$ cat src/rtl/countdown_pkg.sv
// Shared types and constants for the countdown timer: FSM states, mode codes, presets.
// Latency: n/a (declarations and a pure function only).
// Backpressure: n/a.
package countdown_pkg;

    typedef enum logic [1:0] {
        ST_IDLE  = 2'd0,
        ST_RUN   = 2'd1,
        ST_PAUSE = 2'd2,
        ST_DONE  = 2'd3
    } state_t;

    // {c2,c1} switch codes
    localparam logic [1:0] MODE_5S  = 2'b00;
    localparam logic [1:0] MODE_30S = 2'b01;
    localparam logic [1:0] MODE_1M  = 2'b10;
    localparam logic [1:0] MODE_2M  = 2'b11;

    // Preset minutes/seconds per mode
    localparam logic [1:0] PRESET_MIN_5S  = 2'd0;
    localparam logic [5:0] PRESET_SEC_5S  = 6'd5;
    localparam logic [1:0] PRESET_MIN_30S = 2'd0;
    localparam logic [5:0] PRESET_SEC_30S = 6'd30;
    localparam logic [1:0] PRESET_MIN_1M  = 2'd1;
    localparam logic [5:0] PRESET_SEC_1M  = 6'd0;
    localparam logic [1:0] PRESET_MIN_2M  = 2'd2;
    localparam logic [5:0] PRESET_SEC_2M  = 6'd0;

    localparam logic [5:0] SEC_MAX = 6'd59;

    // Preset for a mode code, packed as {minutes, seconds}
    function automatic logic [7:0] preset_of(input logic [1:0] code);
        case (code)
            MODE_5S:  preset_of = {PRESET_MIN_5S,  PRESET_SEC_5S};
            MODE_30S: preset_of = {PRESET_MIN_30S, PRESET_SEC_30S};
            MODE_1M:  preset_of = {PRESET_MIN_1M,  PRESET_SEC_1M};
            default:  preset_of = {PRESET_MIN_2M,  PRESET_SEC_2M};
        endcase
    endfunction

endpackage

$ cat src/rtl/tick_prescaler.sv
// 1 s tick generator: counts 0..CLK_HZ-1 while run, holds when idle, zeroes on clr.
// Latency: tick is combinational on the last count of each period.
// Backpressure: none; run/clr are level controls from the FSM.
module tick_prescaler
    import countdown_pkg::*;
#(
    parameter int CLK_HZ = 50_000_000
) (
    input  logic clk,
    input  logic rst,
    input  logic run,
    input  logic clr,
    output logic tick
);

    localparam int              CW  = (CLK_HZ > 1) ? $clog2(CLK_HZ) : 1;
    localparam logic [CW-1:0]   TOP = CW'(CLK_HZ - 1);

    logic [CW-1:0] cnt;

    assign tick = run && (cnt == TOP);

    // Period counter: wraps on tick, holds while paused, zeroed outside a count
    always_ff @(posedge clk) begin
        if (rst || clr) begin
            cnt <= '0;
        end else if (run) begin
            cnt <= tick ? '0 : cnt + 1'b1;
        end
    end

endmodule

$ cat src/rtl/countdown_core.sv
// Countdown timer (5 s / 30 s / 1 min / 2 min) with start/pause/resume and clear; optional
// buzzer via COUNTDOWN_ALARM_EN. Latency: value, state and done update on the tick edge.
// Backpressure: none; start/clear are single-cycle pulses acted on the cycle they arrive.
module countdown_core
    import countdown_pkg::*;
#(
    parameter int CLK_HZ = 50_000_000
) (
    input  logic       clk,
    input  logic       rst,
    input  logic [1:0] mode,
    input  logic       start,
    input  logic       clear,
    output logic [1:0] minutes,
    output logic [5:0] seconds,
    output logic       running,
    output logic       expired,
    output logic       done,
    output logic       alarm
);

    state_t     state, state_nxt;
    logic [1:0] min_nxt, dec_min;
    logic [5:0] sec_nxt, dec_sec;
    logic [7:0] preset;
    logic       done_nxt;
    logic       tick;
    logic       presc_run, presc_clr;

    assign presc_run = (state == ST_RUN);
    assign presc_clr = (state == ST_IDLE) || (state == ST_DONE);

    tick_prescaler #(.CLK_HZ(CLK_HZ)) u_tick_prescaler (
        .clk  (clk),
        .rst  (rst),
        .run  (presc_run),
        .clr  (presc_clr),
        .tick (tick)
    );

    assign running = (state == ST_RUN);
    assign expired = (state == ST_DONE);

    // Value after one decrement, borrowing a minute when seconds are zero
    always_comb begin
        preset  = preset_of(mode);
        dec_min = minutes;
        dec_sec = seconds;
        if (seconds != 6'd0) begin
            dec_sec = seconds - 6'd1;
        end else if (minutes != 2'd0) begin
            dec_min = minutes - 2'd1;
            dec_sec = SEC_MAX;
        end
    end

    // Next state, next displayed value and done pulse
    always_comb begin
        state_nxt = state;
        min_nxt   = minutes;
        sec_nxt   = seconds;
        done_nxt  = 1'b0;
        if (clear) begin
            // clear beats start; reload immediately so the display never shows stale progress
            state_nxt          = ST_IDLE;
            {min_nxt, sec_nxt} = preset;
        end else begin
            case (state)
                ST_IDLE: begin
                    {min_nxt, sec_nxt} = preset;
                    if (start) state_nxt = ST_RUN;
                end
                ST_RUN: begin
                    if (tick) begin
                        min_nxt = dec_min;
                        sec_nxt = dec_sec;
                        if (dec_min == 2'd0 && dec_sec == 6'd0) begin
                            // final tick: a coincident start is dropped
                            state_nxt = ST_DONE;
                            done_nxt  = 1'b1;
                        end else if (start) begin
                            state_nxt = ST_PAUSE;
                        end
                    end else if (start) begin
                        state_nxt = ST_PAUSE;
                    end
                end
                ST_PAUSE: begin
                    if (start) state_nxt = ST_RUN;
                end
                ST_DONE: begin
                    if (start) state_nxt = ST_IDLE;
                end
                default: state_nxt = ST_IDLE;
            endcase
        end
    end

    // State, value and done registers
    always_ff @(posedge clk) begin
        if (rst) begin
            state   <= ST_IDLE;
            minutes <= PRESET_MIN_5S;
            seconds <= PRESET_SEC_5S;
            done    <= 1'b0;
        end else begin
            state   <= state_nxt;
            minutes <= min_nxt;
            seconds <= sec_nxt;
            done    <= done_nxt;
        end
    end

`ifdef COUNTDOWN_ALARM_EN
    localparam int            AW      = $clog2(3 * CLK_HZ + 1);
    localparam logic [AW-1:0] ALM_LEN = AW'(3 * CLK_HZ);

    logic [AW-1:0] alm_cnt;

    // Buzzer: on for three tick periods from DONE entry, off as soon as DONE is left
    always_ff @(posedge clk) begin
        if (rst || state_nxt != ST_DONE) begin
            alarm   <= 1'b0;
            alm_cnt <= '0;
        end else if (state != ST_DONE) begin
            alarm   <= 1'b1;
            alm_cnt <= AW'(1);
        end else if (alm_cnt < ALM_LEN) begin
            alarm   <= 1'b1;
            alm_cnt <= alm_cnt + 1'b1;
        end else begin
            alarm   <= 1'b0;
        end
    end
`else
    assign alarm = 1'b0;
`endif

endmodule

$ cat config.mk
export PLATFORM = asap7
export DESIGN_NAME = countdown_core
export DESIGN_NICKNAME = d
export VERILOG_FILES = /design/src/rtl/countdown_pkg.sv /design/src/rtl/tick_prescaler.sv /design/src/rtl/countdown_core.sv
export SDC_FILE = /design/constraint.sdc
export NUM_CORES = 1
export LEC_CHECK = 0
export ABC_AREA = 1
export BUFFER_PORTS_ARGS = -buffer_cell BUFx3_ASAP7_75t_R
export CAP_MARGIN = 0
export CORE_MARGIN = 1.2
export CORE_UTILIZATION = 60
export CORNER = WC
export DETAILED_ROUTE_END_ITERATION = 12
export PLACE_DENSITY = 0.81
export SYNTH_ARGS = -nofsm -noshare
export SYNTH_HDL_FRONTEND = slang
export SYNTH_SLANG_ARGS = --single-unit
$ cat constraint.sdc
# times in ps, capacitances in fF
create_clock -name clk -period 490 [get_ports clk]
set_input_delay 49 -clock clk [delete_from_list [all_inputs] [get_ports clk]]
set_output_delay 49 -clock clk [all_outputs]
set_load 2 [all_outputs]
==> impl_metrics.json, run 1 <==
{
  "m2_length_um": 233,
  "hold_ws_ps": 11.0,
  "routabilityCongestion": 0.591,
  "ioPinCount": 18,
  "clockBufferDepth": 2,
  "maxCapViolCount": 0,
  "outcome": "finished, final reports clean",
  "cp.arrival_ps": 496,
  "cpMostUsedCell": "NOR2x1",
  "start_util_pct": 62.5,
  "numPortBuffers": 16,
  "layout.nets": 345,
  "drt-vias-per-instance": 6.17,
  "synth_area_um2": 36.5,
  "drtIter0Drc": 45,
  "whs_endpoint": "state[1]",
  "ant_nets": 0,
  "dpl.hpwl_um": 483,
  "final.setup.tns_ps": 0,
  "p_total_mw": 0.128,
  "wl_per_cell_um": 1.49,
  "dr.pass1.iters": 4,
  "wl_m4_um": 44,
  "critical_path.cell_chain": "NOR2x1, NAND2x1, NOR2x1, AND3x4, INVx1, OR2x2, AND3x1",
  "synth_cells": 319,
  "dpl.cell_count": 387,
  "grtUsageTotal_pct": 7.64,
  "finalCritPeriodShare_pct": 89.7,
  "vias": 2436,
  "drc": 0,
  "path_clk_slew_ps": 50,
  "min-delay-start": "start",
  "grt_overflow": 0,
  "drive_gt1_share_pct": 23.0,
  "root_buffer": "BUFx2",
  "max_freq_ghz": 2.28,
  "synthTopCellsByArea": "DFFHQNx1 30%, NOR2x1 14%, NAND2x1 8.1%",
  "r2r_slack_ps": 51,
  "max-slew-margin-rel_pct": 61.9,
  "wl_m3_um": 299,
  "synth-compound-area-share_pct": 16.2,
  "reg2reg_from": "u_tick_prescaler.cnt[9]",
  "num_rows": 28,
  "slew_violations": 0,
  "syn_nets": 325,
  "antenna_cells": 0,
  "grt_max_degree": 12,
  "fin_crit_ps": 439,
  "max_stage_delay_ps": 117,
  "synth.top_cell.area_share_pct": 29.6,
  "synth-simple-area-share_pct": 44.2,
  "hold_viol": 0,
  "area_delta_synth_final_pct": 9.07,
  "finClkSkew_ps": 7.38,
  "startpoint": "u_tick_prescaler.cnt[9]",
  "grt_pass1_vias": 2356,
  "cp_max_fo": 5,
  "die_y_um": 10.2,
  "synth_comb_area_leader": "simple AND/OR/NAND/NOR gates",
  "worst_setup_path_start_kind": "flop",
  "rsz0062_at_grt": "no",
  "fillers": 319,
  "synth_adder_area_share_pct": 0,
  "final_area_um2": 39.8,
  "cts_setup_buffers": 0,
  "h-tree-depth": 2,
  "insertion_delay_ps": 77,
  "critical_path_class": "reg2reg",
  "layout.cells.non_filler": 395,
  "critPathBufInv": 1,
  "ir_drop_mv": 1.42,
  "synth_area_per_cell_um2": 0.114,
  "crit_slowest_cell": "DFFHQNx1",
  "cts_tree": "built",
  "tightest_slew_ps": 122,
  "worstHoldPathCells": 3,
  "grt_pass1_wl_um": 1030,
  "ys_seq_area_share_pct": 29.6,
  "p_leak_nw": 448,
  "dieWidth_um": 10.2,
  "setup_violations": 0,
  "yosysUniqueCellTypes": 31,
  "crit_family": "simple AND/OR/NAND/NOR gates",
  "fp.dieArea_um2": 104,
  "synth-seq-cells": 37,
  "synth_warnings": 1,
  "endpoint_kind": "flop",
  "wirelength_um": 589,
  "place_area_um2": 39.2,
  "worstReg2RegEnd": "u_tick_prescaler.cnt[13]",
  "yosys.area.top_type": "DFFHQNx1",
  "core_area_um2": 58.4,
  "ff2ff_path_depth": 7,
  "hold_class": "in2reg",
  "required_ps": 546,
  "numCtsBuffers": 5,
  "clock_sinks": 37,
  "pwr_density_cell_nw_per_um2": 3220,
  "cp_num_cells": 7,
  "synthXorXnorAreaFrac_pct": 1.32
}
==> sequential cells by signal, indices dropped and copies added, names as in the netlist <==
name / count
state: 2
seconds: 6
u_tick_prescaler.cnt: 26
minutes: 2
done: 1
==> stage by stage <==
step                      util [%]  setup WS (ps)
after floorplan                  -           73.4
after global placement        67.1           65.6
after detailed placement      67.1           61.3
after CTS                     68.2           54.5
after global routing          68.2           31.1
final                         68.2           50.5
==> layout make-up <==
cell class	count	area [µm²]	share of cell area, %
flip-flops and latches	37	10.8	27.1
clock buffers	7	0.554	1.39
tie cells	1	0.0437	0.110
well taps	56	1.63	4.10
repair buffers	22	1.84	4.61
inverters	54	2.45	6.15
multi-input cells	218	22.5	56.5
==> how the worst max path moves through the flow <==
stage / endpoint / slack, ps
finish: u_tick_prescaler.cnt[13] / 51
global route: u_tick_prescaler.cnt[25] / 31
CTS: u_tick_prescaler.cnt[13] / 55
detailed placement: u_tick_prescaler.cnt[13] / 61
global placement: seconds[1] / 66
floorplan: u_tick_prescaler.cnt[22] / 73
==> cell usage after synthesis <==
library cell / instances
AOI21x1: 12
OR3x1: 3
BUFx2: 7
INVx3: 1
BUFx4f: 1
NAND2x1: 34
XOR2x2: 3
NOR2x1: 57
INVx2: 4
NAND3x1: 9
AND4x1: 3
OR4x1: 4
NOR3x2: 1
OA21x2: 9
NOR2x2: 6
NOR3x1: 3
OA211x2: 4
AO21x1: 17
AND3x4: 1
OAI21x1: 11
OR2x2: 2
INVx1: 49
AND2x2: 14
NAND3x2: 2
AND3x2: 1
TIELOx1: 1
BUFx3: 1
AOI211x1: 2
DFFHQNx1: 37
NAND2x2: 1
AND3x1: 19
==> metal layers <==
metal / GRT usage, % / share of wire (%) / vias to the layer above
M1: - / - / 1041
M2: 16.2 / 40 / 1278
M3: 16.6 / 51 / 104
M4: 2.19 / 7.5 / 13
M5: 1.82 / 2.2 / 0
M6: 0 / 0 / 0
M7: 0 / 0 / -
==> power breakdown <==
| group | total [mW] | internal (mW) | switching [mW] | leakage (nW) |
|---|---|---|---|---|
| Clock | 0.0341 | 0.0126 | 0.0215 | 7.54 |
| Sequential | 0.0723 | 0.0711 | 0.00105 | 95.4 |
| Combinational | 0.0217 | 0.00938 | 0.0120 | 345 |
| Total | 0.128 | 0.0931 | 0.0346 | 448 |
==> timing repair <==
item                       4_1_cts  5_1_grt
setup endpoints to repair        0        0
hold buffers                     1        0
hold endpoints to repair         2        0
gates resized for setup          0        0
==> layout by cell type (no fill, tap or decap) <==
master	Yosys	routed
DFFHQNx1	37	37
NAND3x2	2	2
NOR2x1	57	57
NAND3x1	9	9
XOR2x2	3	3
OA21x2	9	9
BUFx2	7	12
NOR3x1	3	3
OAI21x1	11	11
NAND2x1	34	34
NOR3x2	1	1
OA211x2	4	4
OR2x2	2	2
AND4x1	3	3
OR4x1	4	4
OR3x1	3	3
INVx3	1	1
NOR2x2	6	6
BUFx4f	1	1
AO21x1	17	17
AOI21x1	12	12
BUFx3	1	16
INVx2	4	4
AND2x2	14	14
AND3x1	19	19
NAND2x2	1	1
AOI211x1	2	2
AND3x4	1	1
AND3x2	1	1
INVx1	49	49
TIELOx1	1	1
==> tightest hold or removal path, delay by kind of cell <==
| family | cells | cell delay, ps |
|---|---|---|
| compound gates | 2 | 43 |
| buf+inv | 1 | 21 |
==> logic make-up after synthesis <==
logic type,count (synthesis)
AOI/OAI and AO/OA,55
xor gates and xnor gates,3
buffers and inverters,63
DFF,37
other,1
and+or+nand+nor,160
No activity file was read; power rests on OpenSTA's default activity.
==> run 2, diff against run 1 <==
ABC_AREA = not set   (was 1)
==> run 2 against run 1 <==
Compared with the run above: largest power group unchanged; design area decreased by 10%; clock-buffer cell count increased by 1; critical path depth fell by 1; synthesized cell count fell by 23%; largest cell class unchanged; sequential share of layout area increased by 3.0 points; worst setup slack got worse by 34 ps; power up 17%; sequential power about the same.
==> impl_metrics.json, run 2 <==
{
  "outcome": "finished, final reports clean",
  "regMostFlops": "u_tick_prescaler.cnt",
  "synth-simple-area-share_pct": 35.6,
  "switchingPower_mw": 0.0335,
  "root_buffer": "BUFx2",
  "routabilityCongestion": 0.570,
  "synth_warnings": 1,
  "cts_setup_buffers": 0,
  "yosys.area.top_type": "DFFHQNx1",
  "synth-seq-cells": 37,
  "antenna_cells": 0,
  "synth_area_per_cell_um2": 0.127,
  "fillers": 263,
  "grt_pass1_vias": 2137,
  "area_delta_synth_final_pct": 15.1,
  "insertion_delay_ps": 81,
  "critical_path.cell_chain": "OR4x1, OR5x1, BUFx2, OR4x1, XOR2x2, AND2x2",
  "final_area_um2": 35.8,
  "path_clk_slew_ps": 52,
  "dieWidth_um": 9.60,
  "largest_reg_flops": 26,
  "final_cell_mix": "37 x DFFHQNx1, 24 x INVx1, 24 x BUFx2, 23 x AND3x1, 20 x OR3x1",
  "syn_nets": 252,
  "ioPinCount": 18,
  "place_area_um2": 34.6,
  "wirelength_um": 547,
  "crit_slowest_cell": "OR5x1",
  "clockBufferDepth": 2,
  "synthTopCellsByArea": "DFFHQNx1 35%, AND3x1 6.5%, OR3x1 5.6%",
  "yosysUniqueCellTypes": 30,
  "layout_commonest_cell": "DFFHQNx1",
  "synth-async-reset-ratio_pct": 0,
  "ys_seq_area_share_pct": 34.6,
  "dpl.hpwl_um": 415,
  "synthXorXnorAreaFrac_pct": 7.72,
  "cts_tree": "built",
  "whs_endpoint": "state[1]",
  "synth_adder_area_share_pct": 0,
  "tightest_slew_ps": 142,
  "synth_area_um2": 31.1,
  "hold_viol": 0,
  "layout.nets": 284,
  "clock_sinks": 37,
  "worstHoldPathCells": 4,
  "rsz0062_at_grt": "no",
  "max_stage_delay_ps": 96,
  "p_leak_nw": 457,
  "fp.dieArea_um2": 92.2,
  "cpMostUsedCell": "OR4x1",
  "ff2ff_path_depth": 6,
  "worstReg2RegEnd": "u_tick_prescaler.cnt[15]",
  "synth_cells": 246,
  "hold_ws_ps": 5.33,
  "final.setup.tns_ps": 0,
  "max_freq_ghz": 2.11,
  "grt_max_degree": 13,
  "dr.pass1.iters": 2,
  "critPathBufInv": 1,
  "wl_per_cell_um": 1.65,
  "drtIter0Drc": 27,
  "ctsResizeCount": 0,
  "swShare_pct": 22.3,
  "m2_length_um": 221,
  "grt_pass1_wl_um": 906,
  "crit_family": "simple AND/OR/NAND/NOR gates",
  "cp.arrival_ps": 534,
  "drc": 0,
  "maxCapViolCount": 0,
  "hold_class": "in2reg",
  "finClkSkew_ps": 8.30,
  "combPwrFrac_pct": 10.8,
  "seqPwrFrac_pct": 48.2,
  "vias": 2293,
  "pwr_density_cell_nw_per_um2": 4200,
  "ant_nets": 0,
  "drt-vias-per-instance": 6.93,
  "wl_m4_um": 46,
  "start_util_pct": 62.2,
  "finalCritPeriodShare_pct": 96.7,
  "synth_most_common_cell": "DFFHQNx1",
  "grt_overflow": 0,
  "synth.top_cell.area_share_pct": 34.6,
  "wl_m3_um": 259,
  "synthFlopType": "DFFHQNx1",
  "required_ps": 550,
  "ir_drop_mv": 1.53,
  "synth_common_cells": "37 x DFFHQNx1, 24 x INVx1, 23 x AND3x1",
  "slew_violations": 0,
  "worst_setup_path_start_kind": "flop",
  "r2r_slack_ps": 16,
  "numCtsBuffers": 5,
  "p_int_mw": 0.116,
  "grtUsageTotal_pct": 7.70,
  "num_rows": 26,
  "die_y_um": 9.60,
  "top_regs": "u_tick_prescaler.cnt x26, seconds x6",
  "min-delay-start": "start",
  "max-slew-margin-rel_pct": 55.5,
  "h-tree-depth": 2,
  "clock_power_share_pct": 41.0,
  "core_area_um2": 50.0,
  "synth_comb_area_leader": "simple AND/OR/NAND/NOR gates",
  "drive_gt1_share_pct": 33.7,
  "cp_max_fo": 7,
  "critical_path_class": "reg2reg",
  "synth-compound-area-share_pct": 15.9,
  "endpoint_kind": "flop",
  "reg2reg_from": "u_tick_prescaler.cnt[5]",
  "setup_violations": 0,
  "fin_crit_ps": 474,
  "numPortBuffers": 16
}
==> run 2: cell types whose count changed after synthesis, moves of 9 or more <==
cell     before  now
INVx1        49   24
NAND2x1      34   19
NOR2x1       57   11
OR3x1         3   20
AO21x1       17    8
AOI21x1      12    1
==> run 2: routing by layer <==
| metal | part of all wire [%] | global-route usage (%) | vias up |
|---|---|---|---|
| M1 | - | - | 919 |
| M2 | 40 | 17.2 | 1223 |
| M3 | 47 | 15.4 | 129 |
| M4 | 8.4 | 2.36 | 22 |
| M5 | 3.7 | 2.36 | 0 |
| M6 | 0 | 0 | 0 |
| M7 | 0 | 0 | - |
==> run 2: through the flow <==
step	util, %	power [mW]	cells	setup slack (ps)
floorplan	-	0.0879	246	25.5
global placement	69.1	0.0915	322	22.5
detailed placement	69.1	0.0915	322	19.1
CTS	71.6	0.150	331	9.98
global route	71.6	0.153	331	4.61
finish	71.6	0.150	331	16.3
==> run 2: power groups by stage <==
stage | logic [mW] | clock network [mW] | registers, mW
2_1_floorplan | 0.0124 | 0 | 0.0755
3_3_place_gp | 0.0160 | 0 | 0.0755
3_5_place_dp | 0.0160 | 0 | 0.0755
4_1_cts | 0.0162 | 0.0618 | 0.0725
5_1_grt | 0.0170 | 0.0635 | 0.0726
6_report | 0.0163 | 0.0616 | 0.0725
==> run 2: worst register-to-register path: cells and delay by family, from the launching register on <==
kind / cells / stage delay (ps)
xor+xnor: 1 / 52
buf+inv: 1 / 56
flops: 1 / 94
simple gates: 4 / 254
==> run 2: cell families (layout without fill, tap and decap cells) <==
kind of cell | count (synthesis) | in the layout
buffers and inverters | 34 | 67
other | 1 | 1
AND/OR/NAND/NOR | 120 | 120
flip-flops | 37 | 37
XOR/XNOR | 15 | 15
AO/OA/AOI/OAI | 39 | 39
==> run 2: layout make-up <==
type	count	area [µm²]	area share, %
clock buffer	8	1.21	3.38
inverter	24	1.05	2.93
multi-input combinational	174	18.4	51.5
sequential	37	10.8	30.1
tap	52	1.52	4.23
tie	1	0.0437	0.122
timing repair buffer	35	2.78	7.77
==> run 2: worst max-delay path by stage <==
| stage | slack, ps | endpoint | from | cells past startpoint |
|---|---|---|---|---|
| 2_1_floorplan | 26 | u_tick_prescaler.cnt[14] | u_tick_prescaler.cnt[3] | 6 |
| 3_3_place_gp | 22 | u_tick_prescaler.cnt[15] | u_tick_prescaler.cnt[5] | 6 |
| 3_5_place_dp | 19 | u_tick_prescaler.cnt[15] | u_tick_prescaler.cnt[5] | 6 |
| 4_1_cts | 10 | u_tick_prescaler.cnt[15] | u_tick_prescaler.cnt[5] | 6 |
| 5_1_grt | 5 | u_tick_prescaler.cnt[15] | u_tick_prescaler.cnt[5] | 6 |
| 6_report | 16 | u_tick_prescaler.cnt[15] | u_tick_prescaler.cnt[5] | 6 |
==> run 2: repair_timing <==
action                                  CTS  global route
hold endpoints to repair                  4             0
hold buffers                              1             0
endpoints found under the setup margin    0             2
